--- config.mk ---
export PLATFORM = asap7
export DESIGN_NAME = sort3_stream
export DESIGN_NICKNAME = d
export VERILOG_FILES = /design/src/rtl/sort3_stream.sv
export SDC_FILE = /design/constraint.sdc
export NUM_CORES = 1
export LEC_CHECK = 0
export BUFFER_PORTS_ARGS = -buffer_cell BUFx4_ASAP7_75t_R
export CAP_MARGIN = 40
export CORE_ASPECT_RATIO = 1.25
export CORE_MARGIN = 1
export CORE_UTILIZATION = 52
export CORNER = TC
export CTS_CLUSTER_DIAMETER = 15
export DETAILED_ROUTE_END_ITERATION = 7
export GPL_TIMING_DRIVEN = 0
export PLACE_DENSITY = 0.74
export SLEW_MARGIN = 20
export SYNTH_ARGS = -nofsm -noshare
export SYNTH_HDL_FRONTEND = slang
export SYNTH_SLANG_ARGS = --single-unit
--- constraint.sdc ---
# times in ps, capacitances in fF
create_clock -name clk -period 420 [get_ports clk]
set_input_delay 42 -clock clk [delete_from_list [all_inputs] [get_ports clk]]
set_output_delay 42 -clock clk [all_outputs]
set_load 2 [all_outputs]
--- src/rtl/sort3_stream.sv ---
// sort3_stream: accepts one unsigned 8-bit triple and streams it out sorted.
// The sort is three compare-and-swap steps, then the elements go out one at a time
// under valid/ready.
// Build option: define SORT3_DESCEND_EN to emit largest first. Ports and timing
// are the same in both builds.
// All outputs come straight from registers. Because of that, the first EMIT cycle
// fills the output register, and the first element becomes visible one edge later.
module sort3_stream (
  input  logic       clk,
  input  logic       rst_n,
  input  logic       in_valid,
  output logic       in_ready,
  input  logic [7:0] a,
  input  logic [7:0] b,
  input  logic [7:0] c,
  output logic       out_valid,
  input  logic       out_ready,
  output logic [7:0] out_data,
  output logic       out_last
);

  typedef enum logic [2:0] {
    StIdle,
    StCmp0,
    StCmp1,
    StCmp2,
    StEmit
  } state_e;

  state_e     state_q, state_d;
  logic [7:0] r0_q, r0_d;
  logic [7:0] r1_q, r1_d;
  logic [7:0] r2_q, r2_d;
  logic [1:0] idx_q, idx_d;
  logic       in_ready_q, in_ready_d;
  logic       out_valid_q, out_valid_d;
  logic       out_last_q, out_last_d;
  logic [7:0] out_data_q, out_data_d;

  // True when the pair (x, y) must be swapped. The test is strict, so equal
  // operands never move.
  function automatic logic out_of_order(logic [7:0] x, logic [7:0] y);
`ifdef SORT3_DESCEND_EN
    return x < y;
`else
    return x > y;
`endif
  endfunction

  // Select the sorted element at position i.
  function automatic logic [7:0] pick(logic [1:0] i, logic [7:0] x0, logic [7:0] x1,
                                      logic [7:0] x2);
    logic [7:0] v;
    unique case (i)
      2'd0:    v = x0;
      2'd1:    v = x1;
      default: v = x2;
    endcase
    return v;
  endfunction

  // Next-state: load, three compare-and-swap steps, then emit under handshake.
  always_comb begin
    state_d     = state_q;
    r0_d        = r0_q;
    r1_d        = r1_q;
    r2_d        = r2_q;
    idx_d       = idx_q;
    in_ready_d  = in_ready_q;
    out_valid_d = out_valid_q;
    out_last_d  = out_last_q;
    out_data_d  = out_data_q;

    unique case (state_q)
      StIdle: begin
        if (in_valid) begin
          r0_d       = a;
          r1_d       = b;
          r2_d       = c;
          in_ready_d = 1'b0;
          state_d    = StCmp0;
        end
      end
      StCmp0: begin
        if (out_of_order(r0_q, r1_q)) begin
          r0_d = r1_q;
          r1_d = r0_q;
        end
        state_d = StCmp1;
      end
      StCmp1: begin
        if (out_of_order(r1_q, r2_q)) begin
          r1_d = r2_q;
          r2_d = r1_q;
        end
        state_d = StCmp2;
      end
      StCmp2: begin
        if (out_of_order(r0_q, r1_q)) begin
          r0_d = r1_q;
          r1_d = r0_q;
        end
        idx_d   = 2'd0;
        state_d = StEmit;
      end
      StEmit: begin
        if (!out_valid_q) begin
          // Output register fill: present element idx.
          out_valid_d = 1'b1;
          out_data_d  = pick(idx_q, r0_q, r1_q, r2_q);
          out_last_d  = (idx_q == 2'd2);
        end else if (out_ready) begin
          if (idx_q == 2'd2) begin
            idx_d       = 2'd0;
            out_valid_d = 1'b0;
            out_last_d  = 1'b0;
            in_ready_d  = 1'b1;
            state_d     = StIdle;
          end else begin
            idx_d      = idx_q + 2'd1;
            out_data_d = pick(idx_q + 2'd1, r0_q, r1_q, r2_q);
            out_last_d = (idx_q == 2'd1);
          end
        end
        // A stall leaves idx, data and last untouched.
      end
      default: begin
        state_d     = StIdle;
        idx_d       = 2'd0;
        in_ready_d  = 1'b1;
        out_valid_d = 1'b0;
        out_last_d  = 1'b0;
      end
    endcase
  end

  // State and output registers. The synchronous reset drops any triple in flight.
  always_ff @(posedge clk) begin
    if (!rst_n) begin
      state_q     <= StIdle;
      r0_q        <= 8'h00;
      r1_q        <= 8'h00;
      r2_q        <= 8'h00;
      idx_q       <= 2'd0;
      in_ready_q  <= 1'b1;
      out_valid_q <= 1'b0;
      out_last_q  <= 1'b0;
      out_data_q  <= 8'h00;
    end else begin
      state_q     <= state_d;
      r0_q        <= r0_d;
      r1_q        <= r1_d;
      r2_q        <= r2_d;
      idx_q       <= idx_d;
      in_ready_q  <= in_ready_d;
      out_valid_q <= out_valid_d;
      out_last_q  <= out_last_d;
      out_data_q  <= out_data_d;
    end
  end

  assign in_ready  = in_ready_q;
  assign out_valid = out_valid_q;
  assign out_last  = out_last_q;
  assign out_data  = out_data_q;

endmodule
== After elaboration in Yosys (flattened, before gate mapping) ==
Cells that the tools add are included.

* Reduce and logical (&&, ||, !) cells: 18
* Multiplexer cells: 37
* Order comparisons: 2
* Bitwise operators: 3
* Add/subtract/negate cells: 1
* Eq/ne operators: 16

{| class="wikitable"
|+ Operators by type and width
! kind !! count
|-
| $mux W8 || 10
|-
| $pmux W8 S2 || 4
|-
| $pmux W8 S3 || 1
|-
| $gt A8 B8 Y1 || 2
|-
| $pmux W3 S5 || 1
|-
| $ne A2 B2 Y1 const B || 7
|-
| $mux W3 || 4
|-
| $reduce_and A3 Y1 || 4
|-
| $mux W1 || 10
|-
| $reduce_and A4 Y1 || 2
|-
| $eq A3 B2 Y1 const B || 2
|-
| $mux W2 || 3
|-
| $reduce_or A3 Y1 || 2
|-
| $reduce_and A5 Y1 || 1
|-
| $eq A2 B1 Y1 const B || 2
|-
| $logic_not A2 Y1 || 2
|-
| $pmux W1 S2 || 2
|-
| $pmux W2 S2 || 1
|-
| $reduce_bool A2 Y1 || 2
|-
| $reduce_or A4 Y1 || 1
|-
| $eq A3 B1 Y1 const B || 1
|-
| $eq A3 B3 Y1 const B || 1
|-
| $logic_not A3 Y1 || 1
|-
| $ne A3 B3 Y1 const B || 1
|-
| other kinds (8) || 10
|}

* Bits of input ports: 28
* Output and inout bits: 11
* Word-level logic and storage cells: 86
* Bits in registers: 40

== Depth between registers and ports, before layout ==
Gate-level depths: netlist of run 1.

* Word-level depth: 6
* Mapped depth: 10
* Gate-level depth less buffers: 7

== Worst setup path before layout of run 1 ==
Ideal clock, no wire load.

* Path kind: register -> register
* Start: register r1_q[7]
* End: register r1_q[0]
* Arrival: 304.6 ps
* Stages on the path, launching flop included: 9
* Buffers on the path: 1
* Period minus slack after synthesis: 322.4 ps
* Data required time: 402.2 ps
* Library setup time: 17.8 ps
* Path slack: 97.6 ps
* Cell sequence: DFFHQNx1 XNOR2x1 OA211x2 OA211x2 NAND2x1 OA31x2 BUFx6f AND4x2 AO21x2

* Word-level cells in the longest chain between the ends: 3
* Elaborated cells between the ends (all ways): 5
* Those cells by class: order compare (2); eq/ne (2); reduce/logical (1)

{| class="wikitable"
|+ Ends and longest elaborated chain
! item !! line !! RTL
|-
| start: declaration || 32 || <nowiki>logic [7:0] r1_q, r1_d;</nowiki>
|-
| start signal: assignment || 152 || <nowiki>r1_q <= r1_d;</nowiki>
|-
| $gt A8 B8 Y1 || 46 || <nowiki>return x > y;</nowiki>
|-
| $ne A2 B2 Y1 (no source line) / $ne A2 B1 Y1 (equally long branches) || - ||
|-
| $reduce_and A4 Y1 (no source line) * || - ||
|}

Mark *: on every way between the ends. The rest lies on a longest branch, timed or not.
A chain may end at the register's enable or synchronous reset.

== Worst setup path in the final report of run 1 ==
* Start: register r1_q[5]
* End: register r1_q[4]

Same word-level chain as after synthesis.

==> results.sh, run 1 <==
export IMPL_status="complete, no violations"
export IMPL_htree_levels=2
export IMPL_die_h_um=12.3
export IMPL_timing_hold_ws_ps=20.1
export IMPL_tns_ps=0
export IMPL_yosys_warnings=1
export IMPL_area_growth_pct=14.9
export IMPL_r2r_start="r1_q[5]"
export IMPL_slew_viol_final=0
export IMPL_synth_seq_area_share_pct=26.3
export IMPL_viasPerCell=7.07
export IMPL_max_freq_mhz=2790
export IMPL_dieArea_um2=126
export IMPL_netlist_area_leader_share_pct=26.3
export IMPL_routabilityCongestion=0.574
export IMPL_multi_input_area_um2=27.8
export IMPL_cpMaxStageDelayCell="DFFHQNx1"
export IMPL_crit_type="flop to flop"
export IMPL_worstSetupEndpointType="flop"
export IMPL_postSynthAreaPerCell_um2=0.118
export IMPL_hp_start="rst_n"
export IMPL_synthCells=375
export IMPL_syn_nets=403
export IMPL_row_count=37
export IMPL_synth_most_common_cell="AO21x1"
export IMPL_async_reset_ff_share_pct=0
export IMPL_r2r_end="r1_q[4]"
export IMPL_crit_path_start="r1_q[5]"
export IMPL_drt_wirelength_per_cell_um=2.03
export IMPL_critical_path_max_stage_delay_ps=84
export IMPL_drive_gt1_share_pct=45.0
export IMPL_clockBufferDepth=2
export IMPL_period_needed_ps=358
export IMPL_grt_util_all_layers_pct=10.1
export IMPL_max_cap_viol_count=0
export IMPL_reg2regPathDepth=8
export IMPL_crit_fanout=10
export IMPL_drt_first_pass_iters=3
export IMPL_drt_wl_total_mm=1.00
export IMPL_synthesis_area_um2=44.3
export IMPL_cts_buffers_inserted=5
export IMPL_io_buffer_count=37
export IMPL_cp_data_required_time_ps=465
export IMPL_yosys_area_top_type="DFFHQNx1"
export IMPL_slew_headroom_pct=70.7
export IMPL_hold_buffers=0
export IMPL_timing_critical_path_mode_cell="OA211x2"
export IMPL_whs_path_depth=3
export IMPL_hpwlAfterDp_um=778
export IMPL_tightest_slew_ps=93.7
export IMPL_ys_ff_latch=40
export IMPL_ys_types=36
export IMPL_rsz0062_at_grt="no"
export IMPL_dpl_cell_count=486
export IMPL_core_um2=82.0
export IMPL_fin_cells=494
export IMPL_hold_viol=0
export IMPL_fin_skew_ps=6.10
export IMPL_grt_start_max_net_pins=13
export IMPL_vias=3495
export IMPL_worstSkewPairLatency_ps=57
export IMPL_startpoint_type="flop"
export IMPL_seq_area_um2=11.7
export IMPL_cts_sinks=40
export IMPL_cts_root_buffer="BUFx2"
export IMPL_synth_common_cells="46 x AO21x1, 44 x OA211x2, 43 x INVx1"
export IMPL_synth_ff_type="DFFHQNx1"
export IMPL_power_density_nw_per_um2=11100
export IMPL_grt_first_pass_wirelength_mm=1.59
export IMPL_hp_class="input pin to flop"
export IMPL_cts_resized=0
export IMPL_num_io_pins=39
export IMPL_ys_top_cells_by_area="DFFHQNx1 26%, OA211x2 12%, AO21x1 9.1%, NAND2x1 6.3%, XNOR2x2 4.7%"
export IMPL_setup_viol=0
export IMPL_fill_cells=477
export IMPL_peakVddDrop_mv=2.64
export IMPL_drc=0
export IMPL_min_to="r1_q[5]"
export IMPL_die_x_um=10.3
export IMPL_first_iter_violations=59
export IMPL_clkSlewWorstSetupHoldPaths_ps=41
export IMPL_cts_tree="done"
export IMPL_ant_nets=0
export IMPL_start_util_pct=54.0
export IMPL_post_cts_setup_buffers=0
export IMPL_r2r_slack_ps=62
export IMPL_leakage_nw=47.4
export IMPL_timing_final_crit_share_pct=85.3
export IMPL_arrival_ps=404
export IMPL_antennaDiodeCount=0
export IMPL_grt_remaining_overflow=0
export IMPL_grt_pass1_vias=3292
export IMPL_worstPathCellList="INVx1, OA211x2, OA211x2, NAND2x1, OA31x2, BUFx6f, AND4x2, AO21x2"
export IMPL_final_nets=447
cells in the final DEF, fill, tap and decap left out, types with 2 or more instances in the layout:
cell type	netlist	final
OA211x2	44	44
INVx1	43	43
AOI22x1	3	3
AO222x2	4	4
XNOR2x2	13	13
NAND2x1	32	32
XOR2x2	2	2
AND4x2	8	8
AO32x1	2	2
BUFx2	18	23
DFFHQNx1	40	40
OA21x2	12	12
AOI21x1	11	11
NOR2x1	19	19
AND4x1	4	4
AO221x1	2	2
AND3x1	16	16
BUFx4f	2	4
BUFx4	0	37
OR3x1	5	5
AO22x1	3	3
AO21x2	8	8
BUFx6f	7	7
BUFx3	4	4
AO21x1	46	46
AND2x2	15	15
XNOR2x1	2	2
critical path: cells and delay by family, from the launching register on:
kind / cells / cell delay, ps
compound gates: 4 / 141
simple gates: 2 / 50
flops: 1 / 84
buf+inv: 2 / 65
registers in the layout, indices dropped and copies added (netlist names):
register	cells
out_last	1
idx_q	2
in_ready	1
r1_q	8
r0_q	8
out_valid	1
state_q	3
r2_q	8
out_data	8
worst max-delay path by stage:
stage	end	slack [ps]
finish	r1_q[4]	62
global route	r1_q[4]	57
CTS	r1_q[4]	67
detailed placement	r1_q[4]	71
global placement	r1_q[4]	66
floorplan	r1_q[0]	98
power breakdown:
group / switching [mW] / internal [mW]
Combinational: 0.143 / 0.175
Sequential: 0.0332 / 0.152
Clock: 0.0392 / 0.0217
Total: 0.215 / 0.349
kinds of logic after synthesis:
logic type,count (synthesis),share of synthesized area (%)
AOI/OAI and AO/OA,140,35.1
xor gates and xnor gates,17,6.22
adders and majority gates,1,0.296
buffers and inverters,74,10.8
DFF,40,26.3
and+or+nand+nor,103,21.3
routing by layer:
layer	up-vias	GRT usage (%)	wire length (um)
M3	220	22.3	529
M1	1398	-	-
M2	1851	21.7	351
M5	0	2.19	22
M7	-	0	0
M4	26	2.56	99
M6	0	0	0
area by class of cell:
class                      count  share of cell area, %
multi-input combinational    261                   54.7
sequential                    40                   22.9
timing repair buffer          37                   7.42
buffer                        31                   5.73
tap                           74                   4.24
inverter                      43                   3.69
clock buffer                   7                   1.17
clock inverter                 1                  0.143
through the flow:
step / worst slack [ps] / cell area, um2 / util [%] / power [mW]
2_1_floorplan: 97.6 / 44.3 / - / 0.462
3_5_place_dp: 71.1 / 50.2 / 61.3 / 0.506
6_report: 61.6 / 50.9 / 62.1 / 0.564
5_1_grt: 56.8 / 50.9 / 62.1 / 0.582
4_1_cts: 66.5 / 50.9 / 62.1 / 0.563
3_3_place_gp: 65.9 / 50.2 / 61.3 / 0.504
Note: power is estimated with default switching activity, not from simulation.
==> inputs of run 2 (changes only) <==
--- a/config.mk
+++ b/config.mk
@@ -9,12 +9,13 @@
 export CAP_MARGIN = 40
 export CORE_ASPECT_RATIO = 1.25
 export CORE_MARGIN = 1
-export CORE_UTILIZATION = 52
+export CORE_UTILIZATION = 59
 export CORNER = TC
 export CTS_CLUSTER_DIAMETER = 15
 export DETAILED_ROUTE_END_ITERATION = 7
+export GPL_ROUTABILITY_DRIVEN = 0
 export GPL_TIMING_DRIVEN = 0
-export PLACE_DENSITY = 0.74
+export PLACE_DENSITY = 0.82
 export SLEW_MARGIN = 20
 export SYNTH_ARGS = -nofsm -noshare
 export SYNTH_HDL_FRONTEND = slang
==> constraint.sdc (replaced) <==
# times in ps, capacitances in fF
create_clock -name clk -period 420 [get_ports clk]
set_input_delay 42 -clock clk [delete_from_list [all_inputs] [get_ports clk]]
set_output_delay 42 -clock clk [all_outputs]
set_load 0.5 [all_outputs]
==> run 2 against run 1 <==
Clock power down 12%; sequential power is essentially flat; final cell count is 1.0% lower; total power down 1.5%; routed wire length decreased by 1.0%; cell area down 0.54%; first-iteration DRC count grew 39%; sequential share of layout area increased by 0.13 points; via count increased by 2.7%; critical path depth unchanged; worst hold slack gained 2.9 ps; register-to-register slack barely moved.
==> results.sh, run 2 (same netlist as run 1, synthesis figures left out) <==
export IMPL_status="complete, no violations"
export IMPL_r2r_start="r1_q[5]"
export IMPL_drt_wirelength_per_cell_um=2.03
export IMPL_leakage_nw=47.2
export IMPL_first_iter_violations=82
export IMPL_whs_path_depth=3
export IMPL_startpoint_type="flop"
export IMPL_reg2regPathDepth=8
export IMPL_timing_final_crit_share_pct=85.3
export IMPL_worstSkewPairLatency_ps=56
export IMPL_clockBufferDepth=2
export IMPL_min_to="r1_q[5]"
export IMPL_die_h_um=11.7
export IMPL_crit_type="flop to flop"
export IMPL_crit_fanout=10
export IMPL_final_cell_mix="46 x AO21x1, 44 x OA211x2, 43 x INVx1"
export IMPL_multi_input_area_um2=27.8
export IMPL_wl_m3_um=538
export IMPL_grt_pass1_vias=3351
export IMPL_wl_m2_um=333
export IMPL_drt_first_pass_iters=4
export IMPL_cp_data_required_time_ps=465
export IMPL_ant_nets=0
export IMPL_cts_sinks=40
export IMPL_post_cts_setup_buffers=0
export IMPL_cts_tree="done"
export IMPL_hold_buffers=0
export IMPL_slew_headroom_pct=70.8
export IMPL_final_nets=447
export IMPL_grt_util_all_layers_pct=10.8
export IMPL_area_growth_pct=14.3
export IMPL_dieArea_um2=114
export IMPL_start_util_pct=60.7
export IMPL_fill_cells=420
export IMPL_tns_ps=0
export IMPL_peakVddDrop_mv=2.76
export IMPL_antennaDiodeCount=0
export IMPL_num_io_pins=39
export IMPL_grt_start_max_net_pins=13
export IMPL_hpwlAfterDp_um=770
export IMPL_clkSlewWorstSetupHoldPaths_ps=38
export IMPL_die_x_um=9.75
export IMPL_cts_buffers_inserted=5
export IMPL_max_freq_mhz=2790
export IMPL_max_cap_viol_count=0
export IMPL_power_uw=556
export IMPL_vias=3590
export IMPL_htree_levels=2
export IMPL_viasPerCell=7.34
export IMPL_hp_start="rst_n"
export IMPL_cts_resized=0
export IMPL_r2r_slack_ps=62
export IMPL_grt_remaining_overflow=0
export IMPL_period_needed_ps=358
export IMPL_row_count=35
export IMPL_hold_viol=0
export IMPL_power_density_nw_per_um2=11000
export IMPL_seq_area_um2=11.7
export IMPL_io_buffer_count=37
export IMPL_rsz0062_at_grt="no"
export IMPL_fin_skew_ps=5.22
export IMPL_worstSetupEndpointType="flop"
export IMPL_drive_gt1_share_pct=44.9
export IMPL_core_um2=73.0
export IMPL_drc=0
export IMPL_dr_wl_m4_um=94
export IMPL_hp_class="input pin to flop"
export IMPL_cts_root_buffer="BUFx2"
export IMPL_tightest_slew_ps=93.5
export IMPL_slew_viol_final=0
export IMPL_drt_wl_total_um=992
export IMPL_grt_first_pass_wirelength_mm=1.60
export IMPL_setup_viol=0
export IMPL_layout_commonest_cell="AO21x1"
export IMPL_arrival_ps=403
export IMPL_r2r_end="r1_q[4]"
[run 2: metrics by stage]
stage	hold WS, ps	worst slack (ps)	utilization (%)	instances	cell area (um2)
3_3_place_gp	51.8	71.8	68.7	482	50.1
4_1_cts	21.9	67.9	69.4	489	50.6
2_1_floorplan	50.2	97.6	-	375	44.3
6_report	23.0	61.9	69.4	489	50.6
5_1_grt	20.0	52.3	69.4	489	50.6
3_5_place_dp	51.8	72.4	68.7	482	50.1
[run 2: how the worst max path moves through the flow]
| stage | start | to | slack, ps |
|---|---|---|---|
| after floorplan | r1_q[7] | r1_q[0] | 98 |
| after global placement | r1_q[5] | r1_q[4] | 72 |
| after detailed placement | r1_q[5] | r1_q[1] | 72 |
| after CTS | r1_q[5] | r1_q[4] | 68 |
| after global routing | r1_q[5] | r1_q[4] | 52 |
| final | r1_q[5] | r1_q[4] | 62 |
[run 2: power by group]
part / switching [mW] / total (mW) / internal, mW
combinational: 0.142 / 0.317 / 0.175
sequential: 0.0335 / 0.186 / 0.152
clock: 0.0394 / 0.0537 / 0.0142
total: 0.215 / 0.556 / 0.341
[run 2: final cells by class]
class,instances,share of cell area (%)
multi-input cells,261,55.0
flip-flops and latches,40,23.0
repair buffers,37,7.46
plain buffers,31,5.76
well taps,70,4.03
inverters,43,3.71
clock buffers,5,0.720
clock inverters,2,0.288
[run 2: critical path, cell delays in order, from the launching register on]
cell and delay (ps):
DFFHQNx1 84, INVx1 37, OA211x2 42, OA211x2 39, NAND2x1 14, OA31x2 44, BUFx6f 29, AND4x2 36
AO21x2 17
[run 2: routing by layer]
layer  global-route usage (%)  up-vias  share of wire, %
M5                       2.26        2               2.5
M4                       2.10       30               9.5
M7                          0        -                 0
M3                       24.8      236                54
M6                          0        0                 0
M2                       22.7     1925                34
M1                          -     1397                 -
